`config.mk`:
```
export PLATFORM = asap7
export DESIGN_NAME = lfsr_rng
export DESIGN_NICKNAME = d
export VERILOG_FILES = /design/src/rtl/lfsr_pkg.sv /design/src/rtl/lfsr_rng.sv
export SDC_FILE = /design/constraint.sdc
export NUM_CORES = 1
export LEC_CHECK = 0
export ABC_AREA = 1
export BUFFER_PORTS_ARGS = -buffer_cell BUFx2_ASAP7_75t_R
export CAP_MARGIN = 25
export CORE_MARGIN = 0.5
export CORE_UTILIZATION = 30
export CORNER = BC
export CTS_BUF_LIST = BUFx8_ASAP7_75t_R BUFx16f_ASAP7_75t_R
export DETAILED_ROUTE_END_ITERATION = 10
export GPL_TIMING_DRIVEN = 0
export SETUP_SLACK_MARGIN = 30.0
export SLEW_MARGIN = 15
export SYNTH_ARGS = -nofsm -noshare
export SYNTH_HDL_FRONTEND = slang
export SYNTH_SLANG_ARGS = --single-unit
```
`constraint.sdc`:
```
# times in ps, capacitances in fF
create_clock -name clk -period 255 [get_ports clk]
set_input_delay 51 -clock clk [delete_from_list [all_inputs] [get_ports clk]]
set_output_delay 51 -clock clk [all_outputs]
set_load 5 [all_outputs]
```
`src/rtl/lfsr_pkg.sv`:
```
// Shared definitions for the LFSR random generator: tap table and per-cycle operation codes.
package lfsr_pkg;

  localparam int unsigned LFSR_MAX_WIDTH = 32;
  localparam int unsigned LFSR_MIN_WIDTH = 3;

  typedef enum logic [1:0] {
    OP_HOLD,
    OP_STEP,
    OP_LOAD,
    OP_RECOVER
  } lfsr_op_e;

  // Primitive-polynomial tap masks; bit (t-1) set for each tap t of x^t.
  function automatic logic [31:0] taps(input int unsigned width);
    logic [31:0] m;
    case (width)
      3:       m = 32'h0000_0006;
      4:       m = 32'h0000_000C;
      5:       m = 32'h0000_0014;
      6:       m = 32'h0000_0030;
      7:       m = 32'h0000_0060;
      8:       m = 32'h0000_00B8;
      9:       m = 32'h0000_0110;
      10:      m = 32'h0000_0240;
      11:      m = 32'h0000_0500;
      12:      m = 32'h0000_0829;
      13:      m = 32'h0000_100D;
      14:      m = 32'h0000_2015;
      15:      m = 32'h0000_6000;
      16:      m = 32'h0000_D008;
      17:      m = 32'h0001_2000;
      18:      m = 32'h0002_0400;
      19:      m = 32'h0004_0023;
      20:      m = 32'h0009_0000;
      21:      m = 32'h0014_0000;
      22:      m = 32'h0030_0000;
      23:      m = 32'h0042_0000;
      24:      m = 32'h00E1_0000;
      25:      m = 32'h0120_0000;
      26:      m = 32'h0200_0023;
      27:      m = 32'h0400_0013;
      28:      m = 32'h0900_0000;
      29:      m = 32'h1400_0000;
      30:      m = 32'h2000_0029;
      31:      m = 32'h4800_0000;
      32:      m = 32'h8020_0003;
      default: m = '0;
    endcase
    return m;
  endfunction

  function automatic bit width_is_legal(input int unsigned width);
    return (width >= LFSR_MIN_WIDTH) && (width <= LFSR_MAX_WIDTH);
  endfunction

endpackage

```
`src/rtl/lfsr_rng.sv`:
```
// Free-running maximal-length Fibonacci LFSR (shift-left) with seed load,
// wrap pulse on return to SEED and recovery from the all-zero lockup state.
module lfsr_rng
  import lfsr_pkg::*;
#(
  parameter int unsigned      WIDTH = 10,
  parameter logic [WIDTH-1:0] SEED  = WIDTH'(1)
) (
  input  logic             clk,
  input  logic             rst,
  input  logic             en,
  input  logic             load,
  input  logic [WIDTH-1:0] seed_in,
  output logic [WIDTH-1:0] out,
  output logic             wrap
);

  localparam logic [WIDTH-1:0] TAP_MASK = WIDTH'(taps(WIDTH));

  generate
    if (!width_is_legal(WIDTH)) begin : g_bad_width
      $error("lfsr_rng: WIDTH must be within 3..32");
    end
    if (SEED == '0) begin : g_bad_seed
      $error("lfsr_rng: SEED must be non-zero");
    end
  endgenerate

  logic [WIDTH-1:0] r_state;
  logic             r_wrap;

  logic             w_fb;
  logic [WIDTH-1:0] w_next;
  logic [WIDTH-1:0] w_load_val;
  logic [WIDTH-1:0] w_state_d;
  logic             w_wrap_d;
  lfsr_op_e         w_op;

  assign w_fb       = ^(r_state & TAP_MASK);
  assign w_next     = {r_state[WIDTH-2:0], w_fb};
  assign w_load_val = (seed_in == '0) ? SEED : seed_in;

  // Zero state outranks load/en so a fault can never persist past one clock.
  always_comb begin
    w_op = OP_HOLD;
    if (r_state == '0) begin
      w_op = OP_RECOVER;
    end else if (load) begin
      w_op = OP_LOAD;
    end else if (en) begin
      w_op = OP_STEP;
    end
  end

  always_comb begin
    w_state_d = r_state;
    w_wrap_d  = 1'b0;
    case (w_op)
      OP_RECOVER: w_state_d = SEED;
      OP_LOAD:    w_state_d = w_load_val;
      OP_STEP: begin
        w_state_d = w_next;
        w_wrap_d  = (w_next == SEED);
      end
      default:    w_state_d = r_state;
    endcase
  end

  always_ff @(posedge clk or negedge rst) begin
    if (!rst) begin
      r_state <= SEED;
      r_wrap  <= 1'b0;
    end else begin
      r_state <= w_state_d;
      r_wrap  <= w_wrap_d;
    end
  end

  assign out  = r_state;
  assign wrap = r_wrap;

endmodule

```
==> results.cfg <==
[sta]
post-route-period-util_pct = 71.1
worstMarginPinSlew_ps = 82.4
fin_hold_ws_ps = 20.6
finalHoldViolCount = 0
finalMaxSlewViolations = 0
finalSetupTns_ps = 0
slew_headroom_pct = 74.3
final.setup.worst_slack_ps = 73.7
setup_viol_count_final = 0
clock_skew_ps = 0.801
period_needed_ps = 181
rsz0062_at_grt = no
fmaxAchievable_ghz = 5.52

[logic_synthesis]
synth_warnings = 1
synth_top_cell_by_area = DFFASRHQNx1
postSynthAreaPerCell_sq_um = 0.128
synthTopCellsByArea = DFFASRHQNx1 (33%), NAND2x1 (19%), NAND3x1 (7.7%), AOI21x1 (6.5%), NOR2x1 (6.3%)
ys_seq_area_share_pct = 33.3
syn_inst = 98
yosysUniqueCellTypes = 17
mappedNetlistArea_sq_um = 12.5
synth_seq_cells = 11
synth_top_area_share_pct = 33.3

[clocking]
cts_tree = built
cts.sinks = 11
holdBufCountCts = 0
clkTransAtPathRegs_ps = 9
cts.repair.resized = 0
clk_latency_ps = 32
cts.path.max_buffers = 2
cts_setup_buffers = 0
htreeDepth = 1
cts_root_buf = BUFx8
cts_buffers = 3

[detailed_routing]
wl_per_cell_um = 1.25
route.m3.wl_um = 124
dr_wl_m4_um = 8
drt_iter0_markers = 12
vias_per_cell = 4.81
via_count = 876
drt-m2-wl_um = 83
wl_um = 227
ant_nets = 0
drtPass1Iterations = 2
drc_errors = 0

[min_path]
hold_path.class = in2async

[floorplanning]
fp.dieH_um = 7.46
design.die.area_sq_um = 55.7
die_x_um = 7.46
start_util_pct = 31.7
num_rows = 23
fp.coreArea_sq_um = 39.6
io_pins = 25

[global_route]
grt_usage_pct = 5.57
grt_max_degree = 12
overflow = 0
grt_pass1_wl_um = 393
grt_pass1_vias = 949

[final_layout]
post_route_cells_drive_above_1_share_pct = 27.9
diodes = 0
final_cells = 182
nNetsFinal = 151
final_core_util_pct = 42.0
area_delta_synth_final_pct = 32.7
final_area_sq_um = 16.6

[worst_setup_path]
worstPathMaxFanout = 3
end_kind = output port
arrival_ps = 130
start_kind = flip-flop
path_buf_inv = 2
cp_slowest_cell = DFFASRHQNx1
cpPeakStageDelay_ps = 52
path_class = reg2out
cp_top_family = flip-flops
critical_path.cell_chain = INVx1 > BUFx2
critPathRequiredTime_ps = 204

[power]
powerDensity_nw_per_um2 = 13400
leakage_nw = 8.07
p_total_mw = 0.224
ir_drop_uv = 3040

[run]
max_cap_viol_count = 0

[placed_design]
numPortBuffers = 24
pre_cts_ws_ps = 80.6
dpl-instance-area_sq_um = 16.1
gp_congestion = 0.478
placed_cells = 178
hpwl_um = 190

[outcome]
outcome = complete, no violations
area by class of cell:
type                            instances  area [sq um]
Tie cell                               11         0.481
Fill cell                             217          22.9
Inverter                               19         0.933
Sequential cell                        11          4.17
Multi-Input combinational cell         66          7.30
Timing Repair Buffer                   24          1.75
Tap cell                               46          1.34
Buffer                                  1        0.0729
Clock inverter                          1        0.0437
Clock buffer                            3         0.525
power by group:
part / switching, mW / leakage [nW] / internal, mW
sequential: 0.00846 / 1.26 / 0.0586
combinational: 0.0520 / 6.34 / 0.0257
clock: 0.0248 / 0.473 / 0.0540
total: 0.0853 / 8.07 / 0.138
synth_stat cells (all sizes together):
library cell,n
TIEHI,1
NAND3,6
AND5,1
BUF,1
XOR2,1
AOI21,7
NOR3,2
AND3,4
DFFASRHQN,11
INV,19
NAND2,31
OAI21,5
NOR2,9
worst paths after layout:
check	start	end	slack (ps)	cells after the start
setup / recovery	out[6]	out[6]	74	2
hold / removal	rst	out[2]	21	1
setup reg to reg	out[9]	out[6]	81	5
hold reg to reg	out[4]	out[4]	59	3
max in group asynchronous	rst	out[0]	212	1
min in group clk	seed_in[4]	out[4]	33	3
cells in the final DEF (no fill, tap or decap), drive strengths merged:
cell       count
TIEHI         11
AOI21          7
DFFASRHQN     11
BUF           28
AND3           4
NOR2           9
OAI21          5
NAND2         31
AND5           1
XOR2           1
NAND3          6
NOR3           2
INV           20
state kept, by name, summed over array words and instances (netlist names):
register / flops
out: 10
wrap: 1
routing by layer:
| metal | part of all wire (%) | global-route usage, % |
|---|---|---|
| M3 | 55 | 12.0 |
| M7 | 0 | 0 |
| M4 | 3.5 | 0.959 |
| M6 | 0 | 0 |
| M5 | 4.4 | 2.56 |
| M2 | 37 | 11.5 |
cells by family after synthesis:
| logic type | Yosys count | synth area share (%) |
|---|---|---|
| AND/OR/NAND/NOR | 53 | 45.9 |
| buffers and inverters | 20 | 8.03 |
| AO/OA/AOI/OAI | 12 | 11.2 |
| flip-flops | 11 | 33.3 |
| XOR/XNOR | 1 | 1.28 |
| other | 1 | 0.349 |
worst reg2reg max path: stages (launching register included):
cell	delay [ps]
DFFASRHQNx1	57
INVx5	13
NOR3x2	17
AOI21x1	41
NAND2x1	17
NAND3x1	15
Note: power is estimated with default switching activity, not from simulation.
